===== src/rtl/alu_pkg.sv =====
// alu_pkg: shared definitions for modport_alu.
//   DEF_WIDTH / DEF_CWIDTH : default operand and command widths
//   arith_cmd_e / logic_cmd_e : command encodings for MODE=1 / MODE=0
//   flags_t   : registered flag bundle {cout, oflow, e, g, l, err}
//   op_req()  : whether a command exists, and which operands it needs
package alu_pkg;

  localparam int DEF_WIDTH  = 8;
  localparam int DEF_CWIDTH = 4;

  typedef enum logic [3:0] {
    A_ADD     = 4'd0,
    A_SUB     = 4'd1,
    A_ADD_CIN = 4'd2,
    A_SUB_CIN = 4'd3,
    A_INC_A   = 4'd4,
    A_DEC_A   = 4'd5,
    A_INC_B   = 4'd6,
    A_DEC_B   = 4'd7,
    A_CMP     = 4'd8,
    A_MUL_INC = 4'd9,
    A_MUL_SHL = 4'd10
  } arith_cmd_e;

  typedef enum logic [3:0] {
    L_AND     = 4'd0,
    L_NAND    = 4'd1,
    L_OR      = 4'd2,
    L_NOR     = 4'd3,
    L_XOR     = 4'd4,
    L_XNOR    = 4'd5,
    L_NOT_A   = 4'd6,
    L_NOT_B   = 4'd7,
    L_SHR1_A  = 4'd8,
    L_SHL1_A  = 4'd9,
    L_SHR1_B  = 4'd10,
    L_SHL1_B  = 4'd11,
    L_ROL_A_B = 4'd12,
    L_ROR_A_B = 4'd13
  } logic_cmd_e;

  // INP_VALID masks: bit0 = OPA, bit1 = OPB
  localparam logic [1:0] NEED_A  = 2'b01;
  localparam logic [1:0] NEED_B  = 2'b10;
  localparam logic [1:0] NEED_AB = 2'b11;

  typedef struct packed {
    logic       ok;    // command is defined for this mode
    logic [1:0] need;  // operands that must be flagged valid
  } op_req_t;

  typedef struct packed {
    logic cout;
    logic oflow;
    logic e;
    logic g;
    logic l;
    logic err;
  } flags_t;

  // cmd arrives zero-extended so any CWIDTH is judged the same way
  function automatic op_req_t op_req(input logic mode, input logic [31:0] cmd);
    op_req_t r;
    r.ok   = 1'b0;
    r.need = NEED_AB;
    if (mode) begin
      if (cmd <= 32'(A_MUL_SHL)) begin
        r.ok = 1'b1;
        case (cmd[3:0])
          A_INC_A, A_DEC_A: r.need = NEED_A;
          A_INC_B, A_DEC_B: r.need = NEED_B;
          default:          r.need = NEED_AB;
        endcase
      end
    end else begin
      if (cmd <= 32'(L_ROR_A_B)) begin
        r.ok = 1'b1;
        case (cmd[3:0])
          L_NOT_A, L_SHR1_A, L_SHL1_A: r.need = NEED_A;
          L_NOT_B, L_SHR1_B, L_SHL1_B: r.need = NEED_B;
          default:                     r.need = NEED_AB;
        endcase
      end
    end
    return r;
  endfunction

endpackage


===== src/rtl/modport_alu_mul.sv =====
// modport_alu_mul: two-stage registered multiplier.
//   clk  : clock, rising edge
//   clr  : synchronous clear of both stages (wins over en)
//   en   : advance the pipeline; hold everything when low
//   go   : x/y carry a multiply to start this cycle
//   x, y : pre-conditioned operands (W+1 bits each)
//   vld  : p holds a product that should drive the ALU outputs
//   p    : product truncated to W+2 bits
module modport_alu_mul
  import alu_pkg::*;
#(
  parameter int W = DEF_WIDTH
) (
  input  logic         clk,
  input  logic         clr,
  input  logic         en,
  input  logic         go,
  input  logic [W:0]   x,
  input  logic [W:0]   y,
  output logic         vld,
  output logic [W+1:0] p
);

  localparam int STAGES = 2;

  logic [STAGES:1] vld_pipe;
  logic [W+1:0]    s1_x, s1_y;
  logic [W+1:0]    prod;

  // operands are already W+2 wide, so the product wraps at the output width
  assign prod = s1_x * s1_y;

  always_ff @(posedge clk) begin
    if (clr) begin
      vld_pipe <= '0;
      s1_x     <= '0;
      s1_y     <= '0;
      p        <= '0;
    end else if (en) begin
      vld_pipe <= {vld_pipe[STAGES-1:1], go};
      s1_x     <= {1'b0, x};
      s1_y     <= {1'b0, y};
      p        <= prod;
    end
  end

  assign vld = vld_pipe[STAGES];

endmodule


===== src/rtl/modport_alu.sv =====
// modport_alu: registered ALU behind alu_if.
//   CLK, RST        : clock and synchronous active-high reset
//   OPA, OPB        : operands (WIDTH)
//   CMD, MODE, CIN  : command, 1=arithmetic/0=logical, carry in
//   CE              : clock enable for all state
//   INP_VALID       : bit0 OPA valid, bit1 OPB valid
//   RES             : WIDTH+2 result
//   COUT, OFLOW, E, G, L, ERR : flags
// Single-cycle ops land in res_q/fl_q on their issue edge. Multiplies run
// through modport_alu_mul and take over the outputs for exactly one cycle
// when they complete; a single-cycle op issued that same cycle sits in
// res_q behind the product and shows next, unless a newer one replaces it.
module modport_alu
  import alu_pkg::*;
#(
  parameter int WIDTH  = DEF_WIDTH,
  parameter int CWIDTH = DEF_CWIDTH
) (
  input  logic              CLK,
  input  logic              RST,
  input  logic [WIDTH-1:0]  OPA,
  input  logic [WIDTH-1:0]  OPB,
  input  logic [CWIDTH-1:0] CMD,
  input  logic              MODE,
  input  logic              CIN,
  input  logic              CE,
  input  logic [1:0]        INP_VALID,
  output logic [WIDTH+1:0]  RES,
  output logic              COUT,
  output logic              OFLOW,
  output logic              E,
  output logic              G,
  output logic              L,
  output logic              ERR
);

  localparam int SW = (WIDTH > 1) ? $clog2(WIDTH) : 1;

  op_req_t          req;
  logic [3:0]       op;
  logic [WIDTH:0]   a_x, b_x, sum, diff;
  logic [WIDTH-1:0] lres;
  logic [SW-1:0]    amt;
  logic             rot_err;

  logic [WIDTH+1:0] nxt_res, res_q;
  flags_t           nxt_fl, fl_q;

  logic             mul_go, mul_vld;
  logic [WIDTH:0]   mul_x, mul_y;
  logic [WIDTH+1:0] mul_p;

  assign amt     = OPB[SW-1:0];
  assign rot_err = (OPB >> SW) != '0;

  always_comb begin
    req     = op_req(MODE, 32'(CMD));
    op      = 4'(CMD);
    a_x     = {1'b0, OPA};
    b_x     = {1'b0, OPB};
    sum     = '0;
    diff    = '0;
    lres    = '0;
    nxt_res = '0;
    nxt_fl  = '0;
    mul_go  = 1'b0;
    mul_x   = '0;
    mul_y   = '0;

    if (!req.ok || ((INP_VALID & req.need) != req.need)) begin
      nxt_fl.err = 1'b1;
    end else if (MODE) begin
      case (op)
        A_ADD, A_ADD_CIN, A_INC_A, A_INC_B: begin
          case (op)
            A_ADD:     sum = a_x + b_x;
            A_ADD_CIN: sum = a_x + b_x + {{WIDTH{1'b0}}, CIN};
            A_INC_A:   sum = a_x + 1'b1;
            default:   sum = b_x + 1'b1;
          endcase
          nxt_res     = {1'b0, sum};
          nxt_fl.cout = sum[WIDTH];
        end
        A_SUB, A_SUB_CIN, A_DEC_A, A_DEC_B: begin
          // one extra bit: its MSB is the borrow out of the WIDTH-bit subtract
          case (op)
            A_SUB:     diff = a_x - b_x;
            A_SUB_CIN: diff = a_x - b_x - {{WIDTH{1'b0}}, CIN};
            A_DEC_A:   diff = a_x - 1'b1;
            default:   diff = b_x - 1'b1;
          endcase
          nxt_res      = {2'b00, diff[WIDTH-1:0]};
          nxt_fl.oflow = diff[WIDTH];
        end
        A_CMP: begin
          nxt_fl.e = (OPA == OPB);
          nxt_fl.g = (OPA > OPB);
          nxt_fl.l = (OPA < OPB);
        end
        A_MUL_INC: begin
          mul_go = 1'b1;
          mul_x  = a_x + 1'b1;
          mul_y  = b_x + 1'b1;
        end
        A_MUL_SHL: begin
          mul_go = 1'b1;
          mul_x  = {OPA, 1'b0};
          mul_y  = b_x;
        end
        default: nxt_fl.err = 1'b1;
      endcase
    end else begin
      case (op)
        L_AND:     lres = OPA & OPB;
        L_NAND:    lres = ~(OPA & OPB);
        L_OR:      lres = OPA | OPB;
        L_NOR:     lres = ~(OPA | OPB);
        L_XOR:     lres = OPA ^ OPB;
        L_XNOR:    lres = ~(OPA ^ OPB);
        L_NOT_A:   lres = ~OPA;
        L_NOT_B:   lres = ~OPB;
        L_SHR1_A:  lres = OPA >> 1;
        L_SHL1_A:  lres = OPA << 1;
        L_SHR1_B:  lres = OPB >> 1;
        L_SHL1_B:  lres = OPB << 1;
        // a shift by WIDTH yields 0, so amt=0 needs no special case
        L_ROL_A_B: begin
          lres       = (OPA << amt) | (OPA >> (WIDTH - int'(amt)));
          nxt_fl.err = rot_err;
        end
        L_ROR_A_B: begin
          lres       = (OPA >> amt) | (OPA << (WIDTH - int'(amt)));
          nxt_fl.err = rot_err;
        end
        default:   nxt_fl.err = 1'b1;
      endcase
      nxt_res = {2'b00, lres};
    end
  end

  // a valid multiply leaves res_q alone so whatever is showing stays put
  always_ff @(posedge CLK) begin
    if (RST) begin
      res_q <= '0;
      fl_q  <= '0;
    end else if (CE && !mul_go) begin
      res_q <= nxt_res;
      fl_q  <= nxt_fl;
    end
  end

  modport_alu_mul #(.W(WIDTH)) u_mul (
    .clk (CLK),
    .clr (RST),
    .en  (CE),
    .go  (mul_go),
    .x   (mul_x),
    .y   (mul_y),
    .vld (mul_vld),
    .p   (mul_p)
  );

  assign RES = mul_vld ? mul_p : res_q;
  assign {COUT, OFLOW, E, G, L, ERR} = mul_vld ? 6'b000000 : fl_q;

endmodule


===== config.mk =====
export PLATFORM = ihp-sg13g2
export DESIGN_NAME = modport_alu
export DESIGN_NICKNAME = d
export VERILOG_FILES = /design/src/rtl/alu_pkg.sv /design/src/rtl/modport_alu_mul.sv /design/src/rtl/modport_alu.sv
export SDC_FILE = /design/constraint.sdc
export NUM_CORES = 1
export LEC_CHECK = 0
export BUFFER_PORTS_ARGS = -buffer_cell sg13g2_buf_4
export CORE_ASPECT_RATIO = 1.1
export CORE_UTILIZATION = 53
export DETAILED_ROUTE_END_ITERATION = 10
export GPL_TIMING_DRIVEN = 1
export PLACE_DENSITY = 0.76
export SYNTH_ARGS = -nofsm -noshare
export SYNTH_HDL_FRONTEND = slang
export SYNTH_HIERARCHICAL = 1
export SYNTH_SLANG_ARGS = --single-unit

===== constraint.sdc =====
create_clock -name CLK -period 2 [get_ports CLK]
set_input_delay 0.2 -clock CLK [delete_from_list [all_inputs] [get_ports CLK]]
set_output_delay 0.2 -clock CLK [all_outputs]
set_load 0.005 [all_outputs]

# Word level (Yosys, flattened, before mapping)
# Cells that the tools add are included.
# word_totals
regBits	46
input_bits	27
elab_cells	102
out_inout_bits	16
# classes
reduce_logical	16
mul	1
n_lt_le_gt_ge	4
n_mux	31
shifts	4
eq_ne	15
bitwise_logic	11
n_addsub	9
# op_table
operator	n
case mux 8 bit (14 select lines)	1
case mux 9 bit (2 select lines)	3
case mux 9 bit (3 select lines)	2
NOT 8 bit	5
two-way mux 9 bit	4
left shift 8 x 32 -> 8 bit	1
>> shifter 8 x 32 -> 8 bit	1
two-way mux 10 bit	3
equality test 4 bit, second input constant	6
bitwise OR 8 bit	3
adder 8 x 1 -> 9 bit, second input constant	2
subtractor 8 x 1 -> 9 bit, second input constant	2
equality test 4 x 3 -> 1 bit, second input constant	4
two-way mux 3 bit	4
OR reduction 12 bit	1
OR reduction 11 bit	1
multiplier 9 x 9 -> 10 bit	1
two-way mux 5 bit	2
adder 8 x 8 -> 9 bit	1
adder 9 x 1 -> 9 bit	1
subtractor 8 x 8 -> 9 bit	1
subtractor 9 x 1 -> 9 bit	1
bitwise AND 8 bit	1
equality test 4 x 2 -> 1 bit, second input constant	2
23 further kinds	38

# Logic depth before layout (Yosys ltp)
# Gate-level depths: netlist of run 1.
# logic_depth
word_depth	11
mapped_depth	15
ltp_nobuf	12

# By module
# The synthesis of run 1 kept the hierarchy.
# by_module_without_submodules
mod	cells_each	area_per_inst_um2	instances	seq_area_each_um2
modport_alu	755	8463.2	1	685.8
modport_alu_mul	428	5511.8	1	1469.7

# Least setup slack after synthesis of run 1
# No wires, ideal clock.
# synth_path
path_type	reg2reg
from	reg u_mul.s1_y[0]
to	reg u_mul.p[9]
t_arrival_ns	1.607
slack_ns	0.266
path_buffers	2
setup_ns	0.127
required_ns	1.873
path_stages_with_launch	14
synth_period_minus_slack_ns	1.734
cell_sequence	dfrbpq_1 -> buf_16 -> buf_16 -> nand4_1 -> o21ai_1 -> xnor2_1 -> xnor2_1 -> xnor2_1 -> xor2_1 -> nor2_1 -> o21ai_1 -> o21ai_1 -> xnor2_1 -> o21ai_1
# synth_between
elab_chain_len	1
# synth_rtl
item	line	text
from (decl)	modport_alu_mul.sv:27	logic [W+1:0] s1_x, s1_y;
from (signal assigned)	modport_alu_mul.sv:42	s1_y <= {1'b0, y};
multiplier 9 x 9 -> 10 bit	modport_alu_mul.sv:31	assign prod = s1_x * s1_y;
to (signal assigned)	modport_alu_mul.sv:43	p <= prod;
to (decl)	modport_alu_mul.sv:21	output logic [W+1:0] p
# No other way between the ends.
# A chain may end at the register's enable or synchronous reset.

# Worst setup path in the final report of run 1
# layout_path
from	reg u_mul.s1_y[1]
to	reg u_mul.p[9]
# The elaborated chain is that of the path after synthesis.

==> results of run 1 <==
==> area by class of cell <==
| type | count | area (um2) | share of cell area [%] |
|---|---|---|---|
| Multi-Input combinational cell | 984 | 10300 | 66.6 |
| Timing Repair Buffer | 246 | 2250 | 14.5 |
| Sequential cell | 44 | 2180 | 14.1 |
| Tie cell | 44 | 319 | 2.07 |
| Clock buffer | 9 | 212 | 1.37 |
| Inverter | 32 | 180 | 1.16 |
| Clock inverter | 4 | 21.8 | 0.141 |
==> cells by family (layout without fill, tap and decap cells) <==
logic type             count (synthesis)  after routing
multiplexers                          51             51
flip-flops                            44             44
other                                  2             44
AO/OA/AOI/OAI                        306            306
AND/OR/NAND/NOR                      517            517
XOR/XNOR                             110            110
buffers and inverters                153            291
==> stage by stage <==
stage	total power, mW	area (um2)	std cells	setup TNS, ns	util (%)
detailed placement	1.94	14900	1325	0	57.9
global placement	1.93	14900	1325	0	57.9
CTS	2.51	15100	1338	0	58.9
global route	2.62	15500	1363	-0.163	60.1
floorplan	1.74	14300	1225	0	-
finish	2.52	15500	1363	0	60.1
==> how the worst max path moves through the flow <==
| stage | end | cells after the start |
|---|---|---|
| 4_1_cts | u_mul/p[8] | 12 |
| 5_1_grt | u_mul/p[9] | 14 |
| 3_3_place_gp | u_mul/p[8] | 12 |
| 6_report | u_mul/p[9] | 13 |
| 2_1_floorplan | u_mul/p[9] | 13 |
| 3_5_place_dp | u_mul/p[8] | 12 |
==> state kept, by name (all words and copies together) (netlist names) <==
signal	count
u_mul/p	10
u_mul/s1_y	9
u_mul/vld_pipe	2
res_q	9
fl_q	5
u_mul/s1_x	9
==> report_power, final <==
group | switching, mW | internal [mW]
Sequential | 0.00580 | 1.21
Combinational | 0.439 | 0.296
Clock | 0.233 | 0.337
Total | 0.677 | 1.84
==> routing by layer <==
metal	vias to the layer above	GRT usage [%]	share of wire [%]
Metal5	-	0	0.29
Metal4	16	2.20	12
Metal3	477	15.6	38
Metal2	4111	30.4	50
Metal1	4452	-	-
==> Yosys cell counts (all sizes together) <==
cell type,count
a21oi,98
and4,6
a21o,14
nor2b,35
nor4,8
nand2,187
or4,3
nand3,37
tiehi,2
mux4,13
nand3b,6
nand4,18
a22oi,35
mux2,38
o21ai,130
a221oi,29
and2,27
xor2,22
or3,7
or2,14
dfrbpq,44
xnor2,88
nor2,97
nor3,36
and3,8
buf,121
nand2b,28
inv,32
==> what timing repair did <==
item | in CTS | in global routing
gates resized for setup | 0 | 39
setup buffers | 0 | 25
setup endpoints to repair | 0 | 3
hold buffers | 0 | 0
==> run_results.csv, run 1 <==
group,metric,value,unit
status,status,"complete, no violations",
routing,drt_first_pass_iters,5,
power,ir_drop,5.44,mV
critical_path,path_cells,"buf_1, a22oi_1, o21ai_1, xnor2_1, xnor2_1, nor2_1, o21ai_1, xor2_1, buf_1, nor2_1, o21ai_1, xnor2_1, o21ai_1",
clocking,cts_htree_levels,3,
routing,wl_metal4,3990,um
critical_path,crit_top_cell,"o21ai_1",
critical_path,r2r-end,"u_mul/p[9]",
routing,metal2Wirelength,17300,um
global_route,antenna_found_initial,0,
critical_path,critPathMaxStageDelay,0.23,ns
logic_synthesis,ys_types,40,
cells_and_area,final_cell_mix,"178 x nand2_1, 175 x buf_1, 130 x o21ai_1",
critical_path,worst_setup_path_start_kind,"register",
sta,tightestPinTransition,0.347,ns
floorplanning,die_y,205,um
logic_synthesis,synth.yosys.seq_area_share,15.4,%
global_route,overflow,0,
clocking,clk_pin_slew,0.03,ns
placed_design,preCtsSetupSlack,0.0117,ns
routing,remaining_drc_errors,0,
global_route,grt_max_degree,9,
sta,hold_slack,0.183,ns
logic_synthesis,netlist_area,14000,um2
clocking,clock-sinks,44,
floorplanning,fp.dieW,190,um
critical_path,crit_path_top_delay_cell,"dfrbpq_2",
job,cap_violations,0,
worst_hold_path,hp-class,"in2reg",
worst_hold_path,whs_path_depth,2,
routing,initialDrtViolationCount,839,
routing,ant_nets,0,
placed_design,port-buffer-count,42,
logic_synthesis,syn_inst,1183,
sta,setup_viol_count_final,0,
placed_design,hpwlAfterDp,28600,um
cells_and_area,drive_above_1_share,9.10,%
clocking,clockBufferDepth,2,
logic_synthesis,syn_area_per_cell,11.8,um2
worst_hold_path,hp-start,"RST",
routing,wl_metal3,13200,um
floorplanning,start_util,54.4,%
cells_and_area,final_common_cell,"nand2_1",
floorplanning,n_tap_cell,0,
clocking,root_buffer,"buf_8",
placed_design,place_congestion,0.672,
global_route,grt_pass1_vias,8395,
cells_and_area,fin_nets,1388,
routing,wirelength,34600,um
sta,rsz0062_at_grt,"yes",
critical_path,path_class,"reg2reg",
power,power_density,163,nW/um2
critical_path,arrival,2.02,ns
critical_path,cp.required,2.05,ns
critical_path,r2r_start,"u_mul/s1_y[1]",
clocking,cts_tree,"built",
logic_synthesis,synth_comb_area_leader,"simple AND/OR/NAND/NOR gates",
logic_synthesis,synth_mux_area_share,8.48,%
sta,fin_crit,1.96,ns
sta,slew_violations,0,
cells_and_area,antennaDiodeCount,0,
floorplanning,fp.coreArea,25700,um2
worst_hold_path,holdPathEnd,"u_mul/vld_pipe[1]",
logic_synthesis,yosys.area_share.simple,31.7,%
critical_path,path_buf_inv,2,
logic_synthesis,yosys-top-cells-area,"dfrbpq_1 15%, nand2_1 9.4%, xnor2_1 9.1%",
logic_synthesis,synth-compound-area-share,21.9,%
power,p_leak,697,nW
sta,fmax,509,MHz
sta,setup_slack,0.0354,ns
critical_path,crit_fanout,8,
clocking,clk_latency,0.17,ns
logic_synthesis,ys_warn_count,4,
critical_path,startpoint,"u_mul/s1_y[1]",
sta,drv_fanout,0,
logic_synthesis,yosys.area.top_type_share,15.4,%
floorplanning,die-area,39000,um2
sta,fin_crit_sh,98.2,%
sta,timing_hold_violations_final,0,
routing,viasPerCell,6.64,
critical_path,cp_top_family,"compound AO/OA/AOI/OAI gates",
sta,slew_headroom,86.2,%
critical_path,worst-r2r-cell-count,13,
cells_and_area,num-fill-cells,1512,
logic_synthesis,synth-xor-area-share,11.4,%
sta,clock_skew,0.00419,ns
cells_and_area,area_growth,10.6,%
critical_path,critPathCaptureType,"register",
floorplanning,rows,44,
routing,avgRoutedWirePerCell,25.4,um
logic_synthesis,synth_area_leader_cell,"dfrbpq_1",
logic_synthesis,ys_ff_latch,44,
global_route,grt_pass1_wl,53600,um
global_route,grt.total_usage,11.6,%
floorplanning,ios,43,
clocking,cts_buffers,9,
critical_path,regToRegSetupSlack,0.04,ns
routing,vias,9056,
Power figures use the tool's default switching activity.
==> run 2: changes to the inputs <==
--- a/config.mk
+++ b/config.mk
@@ -13,5 +13,4 @@
 export PLACE_DENSITY = 0.76
 export SYNTH_ARGS = -nofsm -noshare
 export SYNTH_HDL_FRONTEND = slang
-export SYNTH_HIERARCHICAL = 1
 export SYNTH_SLANG_ARGS = --single-unit
==> run_results.csv, run 2 <==
group,metric,value,unit
critical_path,path_class,"reg2reg",
global_route,overflow,0,
critical_path,arrival,1.99,ns
floorplanning,fp.dieW,187,um
logic_synthesis,synth-compound-area-share,24.6,%
logic_synthesis,synth_mux_area_share,5.78,%
power,clkPwrFrac,21.9,%
cells_and_area,final_common_cell,"buf_1",
cells_and_area,fin_nets,1392,
sta,finalSetupTns,0,ns
logic_synthesis,syn_inst,1174,
cells_and_area,final_area,15300,um2
placed_design,place_congestion,0.583,
logic_synthesis,synth.yosys.seq_area_share,16.1,%
cells_and_area,largest-register,"u_mul.p",
cells_and_area,num-fill-cells,1420,
sta,slew_violations,0,
job,cap_violations,0,
critical_path,path_cells,"nand2_1, xnor2_1, xnor2_1, xor2_1, buf_2, nor3_1, nor4_2, nand2_2, nor4_2, nor3_2, a21oi_2, xnor2_1, a21oi_1",
power,power_frac_comb,29.5,%
worst_hold_path,hp-class,"in2reg",
floorplanning,rows,43,
critical_path,crit_path_top_delay_cell,"dfrbpq_2",
logic_synthesis,yosys.area_share.simple,30.2,%
critical_path,cp_num_cells,13,
critical_path,path_buf_inv,1,
cells_and_area,regArea,2180,um2
power,pwr-share-seq,48.5,%
sta,tightestPinTransition,0.325,ns
clocking,clk_pin_slew,0.03,ns
critical_path,crit_top_cell,"xnor2_1",
critical_path,critPathCaptureType,"register",
power,ir_drop,3.61,mV
critical_path,cp_top_family,"simple AND/OR/NAND/NOR gates",
clocking,cts_htree_levels,3,
logic_synthesis,yosys.cell_count.top_type,"nand2_1",
critical_path,startpoint,"u_mul.s1_y[4]",
power,power_density,166,nW/um2
routing,ant_nets,0,
power,p_leak,643,nW
routing,viasPerCell,6.55,
sta,fmax,516,MHz
clocking,clockBufferDepth,2,
sta,fin_crit_sh,96.9,%
global_route,grt.total_usage,11.5,%
logic_synthesis,synth_area_leader_cell,"dfrbpq_1",
routing,drt_first_pass_iters,5,
clocking,root_buffer,"buf_8",
sta,slew_headroom,87.1,%
logic_synthesis,synth_commonest_cells,"161 x nand2_1, 137 x o21ai_1, 130 x nor2_1",
floorplanning,fp.coreArea,24600,um2
floorplanning,start_util,54.5,%
logic_synthesis,netlist_area,13400,um2
routing,vias,8949,
critical_path,crit_fanout,7,
placed_design,port-buffer-count,42,
logic_synthesis,syn_area_per_cell,11.4,um2
critical_path,r2r_start,"u_mul.s1_y[4]",
critical_path,critPathMaxStageDelay,0.23,ns
power,p_int,1.85,mW
routing,avgRoutedWirePerCell,24.6,um
sta,drv_fanout,0,
global_route,grtUsagemetal3,16.5,%
routing,initialDrtViolationCount,725,
cells_and_area,drive_above_1_share,9.07,%
routing,wirelength,33600,um
global_route,top_usage_layer,"Metal2",
global_route,antenna_found_initial,0,
clocking,cts_tree,"built",
status,status,"complete, no violations",
logic_synthesis,yosys-top-cells-area,"dfrbpq_1 16%, xnor2_1 9.8%, o21ai_1 9.3%",
logic_synthesis,synth-xor-area-share,12.9,%
power,power_switching,0.693,mW
routing,remaining_drc_errors,0,
logic_synthesis,ys_types,37,
cells_and_area,final_cell_mix,"188 x buf_1, 154 x nand2_1, 137 x o21ai_1",
critical_path,worst_setup_path_start_kind,"register",
floorplanning,ios,43,
critical_path,crit_path_end,"u_mul.p[9]",
logic_synthesis,yosys.area.top_type_share,16.1,%
logic_synthesis,ys_ff_latch,44,
cells_and_area,area_growth,14.1,%
sta,setup_viol_count_final,0,
critical_path,r2r-end,"u_mul.p[9]",
critical_path,worst-r2r-cell-count,13,
logic_synthesis,ys_warn_count,1,
floorplanning,n_tap_cell,0,
placed_design,hpwlAfterDp,27500,um
sta,rsz0062_at_grt,"yes",
placed_design,place_area,14500,um2
global_route,grt_pass1_vias,8198,
critical_path,regToRegSetupSlack,0.06,ns
cells_and_area,largest_reg_flops,10,
clocking,clock-sinks,44,
clocking,cts_buffers,9,
sta,timing_hold_violations_final,0,
clocking,clk_latency,0.17,ns
critical_path,cp.required,2.05,ns
logic_synthesis,synth_ff_type,"dfrbpq_1",
sta,fin_crit,1.94,ns
global_route,grt_max_degree,9,
global_route,grt_use_metal2,29.6,%
cells_and_area,antennaDiodeCount,0,
power,switching_share,27.3,%
global_route,globalRoutemetal4Util,1.18,%
floorplanning,die-area,37600,um2
logic_synthesis,synth_comb_area_leader,"simple AND/OR/NAND/NOR gates",
sta,clock_skew,0.00526,ns
global_route,grt_pass1_wl,52100,um
cells_and_area,multi_input_area,9920,um2
floorplanning,die_y,202,um
[run 2: cell types whose count changed in the layout (fill, tap and decap cells not counted), moves of 6 or more]
cell and delta:
a22oi_1 +17, mux2_1 -8, nand2b_1 -13, nor2_1 +36, and2_1 +6, o21ai_1 +7
mux4_1 -7, xor2_1 +7, nand2_1 -24, nor2b_1 -12, buf_1 +13
[run 2: worst min path at each step]
stage               startpoint       end  slack (ns)  cells past startpoint
finish                     RST   fl_q[1]        0.19                      2
global route               RST   fl_q[1]        0.17                      2
CTS                        RST   fl_q[1]        0.17                      2
detailed placement     fl_q[2]   fl_q[2]        0.29                      2
global placement       fl_q[2]   fl_q[2]        0.29                      2
floorplan             res_q[4]  res_q[4]        0.27                      2
[run 2: kinds of logic (layout without fill, tap and decap cells)]
family	count (synthesis)	after routing
xor+xnor	119	119
compound gates	330	330
flops	44	44
buf+inv	158	308
mux	36	36
simple gates	486	486
other cells	1	44
[run 2: timing repair]
action	4_1_cts	5_1_grt
endpoints found under the setup margin	2	4
pin swaps	0	46
hold buffers	0	0
setup buffers	0	29
resized for setup	1	59
[run 2: metal layers]
metal | vias up | routed length [um]
Metal2 | 4049 | 16900
Metal5 | - | 11
Metal1 | 4411 | -
Metal3 | 483 | 13500
Metal4 | 6 | 3250
[run 2: area by class of cell]
type,count,share of cell area [%]
tie cells,44,2.09
clock inverters,4,0.143
clock buffers,9,1.39
repair buffers,263,16.0
multi-input cells,971,65.0
flip-flops and latches,44,14.3
inverters,32,1.14
[run 2: power groups by stage]
stage	Combinational, mW	Clock, mW	Sequential, mW
finish	0.750	0.557	1.23
global route	0.816	0.599	1.23
global placement	0.709	0	1.24
detailed placement	0.717	0	1.24
CTS	0.720	0.571	1.23
floorplan	0.515	0	1.23
[run 2: through the flow]
| stage | total power [mW] | worst slack (ns) | utilization, % | hold WS (ns) | instances |
|---|---|---|---|---|---|
| finish | 2.54 | 0.0614 | 62.1 | 0.192 | 1367 |
| global route | 2.65 | -0.0900 | 62.1 | 0.173 | 1367 |
| CTS | 2.52 | 0.00301 | 60.2 | 0.174 | 1338 |
| detailed placement | 1.96 | -0.0139 | 59.2 | 0.294 | 1325 |
| global placement | 1.95 | 0.0420 | 59.2 | 0.286 | 1325 |
| floorplan | 1.75 | 0.170 | - | 0.266 | 1217 |
==> run 3: changes to the inputs <==
--- a/config.mk
+++ b/config.mk
@@ -10,7 +10,7 @@
 export CORE_UTILIZATION = 53
 export DETAILED_ROUTE_END_ITERATION = 10
 export GPL_TIMING_DRIVEN = 1
-export PLACE_DENSITY = 0.76
+export PLACE_DENSITY_LB_ADDON = 0.12
 export SYNTH_ARGS = -nofsm -noshare
 export SYNTH_HDL_FRONTEND = slang
 export SYNTH_SLANG_ARGS = --single-unit
==> run_results.csv, run 3 (synthesized netlist as in run 2, its figures left out) <==
group,metric,value,unit
status,status,"complete, no violations",
power,power_frac_comb,29.3,%
worst_hold_path,holdPathEnd,"fl_q[3]",
cells_and_area,final_common_cell,"buf_1",
sta,fmax,502,MHz
cells_and_area,final_area,15200,um2
critical_path,crit_fanout,8,
clocking,clk_latency,0.17,ns
clocking,cts_htree_levels,3,
power,power_switching,0.696,mW
sta,clock_skew,0.00284,ns
critical_path,cp.required,2.05,ns
clocking,postCtsHoldBufs,0,
cells_and_area,area_growth,13.8,%
sta,rsz0062_at_grt,"yes",
power,p_int,1.84,mW
routing,drt_first_pass_iters,5,
clocking,cts_buffers,9,
clocking,root_buffer,"buf_8",
placed_design,place_area,14600,um2
placed_design,port-buffer-count,42,
global_route,grt_pass1_wl,52500,um
power,clkPwrFrac,22.1,%
floorplanning,die-area,37600,um2
routing,ant_nets,0,
global_route,overflow,0,
clocking,clockBufferDepth,2,
routing,viasPerCell,6.51,
global_route,grt.total_usage,11.7,%
cells_and_area,antennaDiodeCount,0,
sta,finalSetupTns,0,ns
sta,setup_viol_count_final,0,
critical_path,crit_top_cell,"xnor2_1",
routing,initialDrtViolationCount,742,
job,cap_violations,0,
global_route,antenna_found_initial,0,
routing,vias,8970,
sta,slew_violations,0,
routing,remaining_drc_errors,0,
sta,tightestPinTransition,0.385,ns
cells_and_area,largest-register,"u_mul.p",
worst_hold_path,hp-start,"RST",
routing,wirelength,33900,um
clocking,clk_pin_slew,0.03,ns
critical_path,worst_setup_path_start_kind,"register",
critical_path,critPathMaxStageDelay,0.22,ns
power,p_leak,637,nW
floorplanning,die_y,202,um
critical_path,r2r_start,"u_mul.s1_y[0]",
floorplanning,fp.coreArea,24600,um2
cells_and_area,largest_reg_flops,10,
power,switching_share,27.4,%
power,pwr-share-seq,48.6,%
critical_path,r2r-end,"u_mul.p[8]",
critical_path,worst-r2r-cell-count,15,
floorplanning,rows,43,
critical_path,path_class,"reg2reg",
global_route,grt_pass1_vias,8203,
floorplanning,start_util,54.5,%
cells_and_area,final_cell_mix,"201 x buf_1, 155 x nand2_1, 137 x o21ai_1",
floorplanning,n_tap_cell,0,
routing,avgRoutedWirePerCell,24.6,um
floorplanning,ios,43,
critical_path,critPathCaptureType,"register",
cells_and_area,fin_nets,1402,
worst_hold_path,hp-class,"in2reg",
floorplanning,fp.dieW,187,um
placed_design,hpwlAfterDp,27800,um
sta,hold_slack,0.169,ns
cells_and_area,drive_above_1_share,8.64,%
global_route,grt_max_degree,9,
sta,drv_fanout,0,
worst_hold_path,whs_path_depth,2,
sta,fin_crit,1.99,ns
sta,slew_headroom,84.6,%
sta,timing_hold_violations_final,0,
power,ir_drop,12.0,mV
critical_path,crit_path_top_delay_cell,"dfrbpq_2",
clocking,clock-sinks,44,
sta,fin_crit_sh,99.5,%
placed_design,place_congestion,0.567,
power,power_density,166,nW/um2
critical_path,path_cells,"buf_8, buf_8, nand2_1, xnor2_1, xnor2_1, nor2_1, a221oi_1, nand3_1, a21oi_2, nor4_2, nor3_2, buf_1, xnor2_1, a21oi_1, nor2_1",
critical_path,arrival,2.04,ns
critical_path,regToRegSetupSlack,0.01,ns
clocking,cts_tree,"built",
## run 3: changes by cell type in the layout (fill, tap and decap cells not counted), sizes merged
cell,change
buf,+10
## run 3: critical path: cells and delay by family (launching register included)
family | cells | cell delay [ns]
AOI/OAI and AO/OA | 3 | 0.40
and+or+nand+nor | 6 | 0.57
buffers and inverters | 3 | 0.27
DFF | 1 | 0.22
xor gates and xnor gates | 3 | 0.39
## run 3: power groups by stage
stage	clock network, mW	registers (mW)	logic [mW]
finish	0.560	1.23	0.743
global route	0.603	1.23	0.813
CTS	0.569	1.23	0.722
detailed placement	0	1.24	0.719
global placement	0	1.24	0.714
floorplan	0	1.23	0.515
## run 3: metrics by stage
stage                     utilization (%)  worst slack [ns]  total power [mW]  std cells
final                                62.0           0.00984              2.54       1377
after global routing                 62.0            -0.105              2.65       1377
after CTS                            60.6           0.00226              2.52       1353
after detailed placement             59.5           -0.0557              1.96       1337
after global placement               59.5           0.00948              1.95       1337
after floorplan                         -             0.170              1.75       1217
## run 3: repair_timing
action                                  CTS  global route
pin swaps                                 7            45
setup buffers                             3            24
hold endpoints to repair                  0             0
resized for setup                         3            42
endpoints found under the setup margin    2             4
## run 3: routing by layer
layer   routed length (um)  vias up  track usage, %
Metal1                   -     4448               -
Metal2               17500     4056            31.2
Metal3               13300      458            16.4
Metal4                3070        8           0.559
Metal5                  55        -               0
## run 3: final cells by class
| type | instances | area, um2 |
|---|---|---|
| clock inverters | 4 | 21.8 |
| tie cells | 44 | 319 |
| inverters | 32 | 174 |
| fillers | 1458 | 9350 |
| multi-input cells | 971 | 9910 |
| clock buffers | 9 | 212 |
| repair buffers | 273 | 2410 |
| flip-flops and latches | 44 | 2180 |
## run 3: how the worst max path moves through the flow
stage	startpoint	to	cells past startpoint
floorplan	u_mul.s1_x[3]	u_mul.p[9]	14
global placement	OPB[0]	res_q[7]	14
detailed placement	u_mul.s1_x[2]	u_mul.p[9]	13
CTS	u_mul.s1_y[0]	u_mul.p[9]	14
global route	u_mul.s1_y[0]	u_mul.p[8]	16
finish	u_mul.s1_y[0]	u_mul.p[8]	15
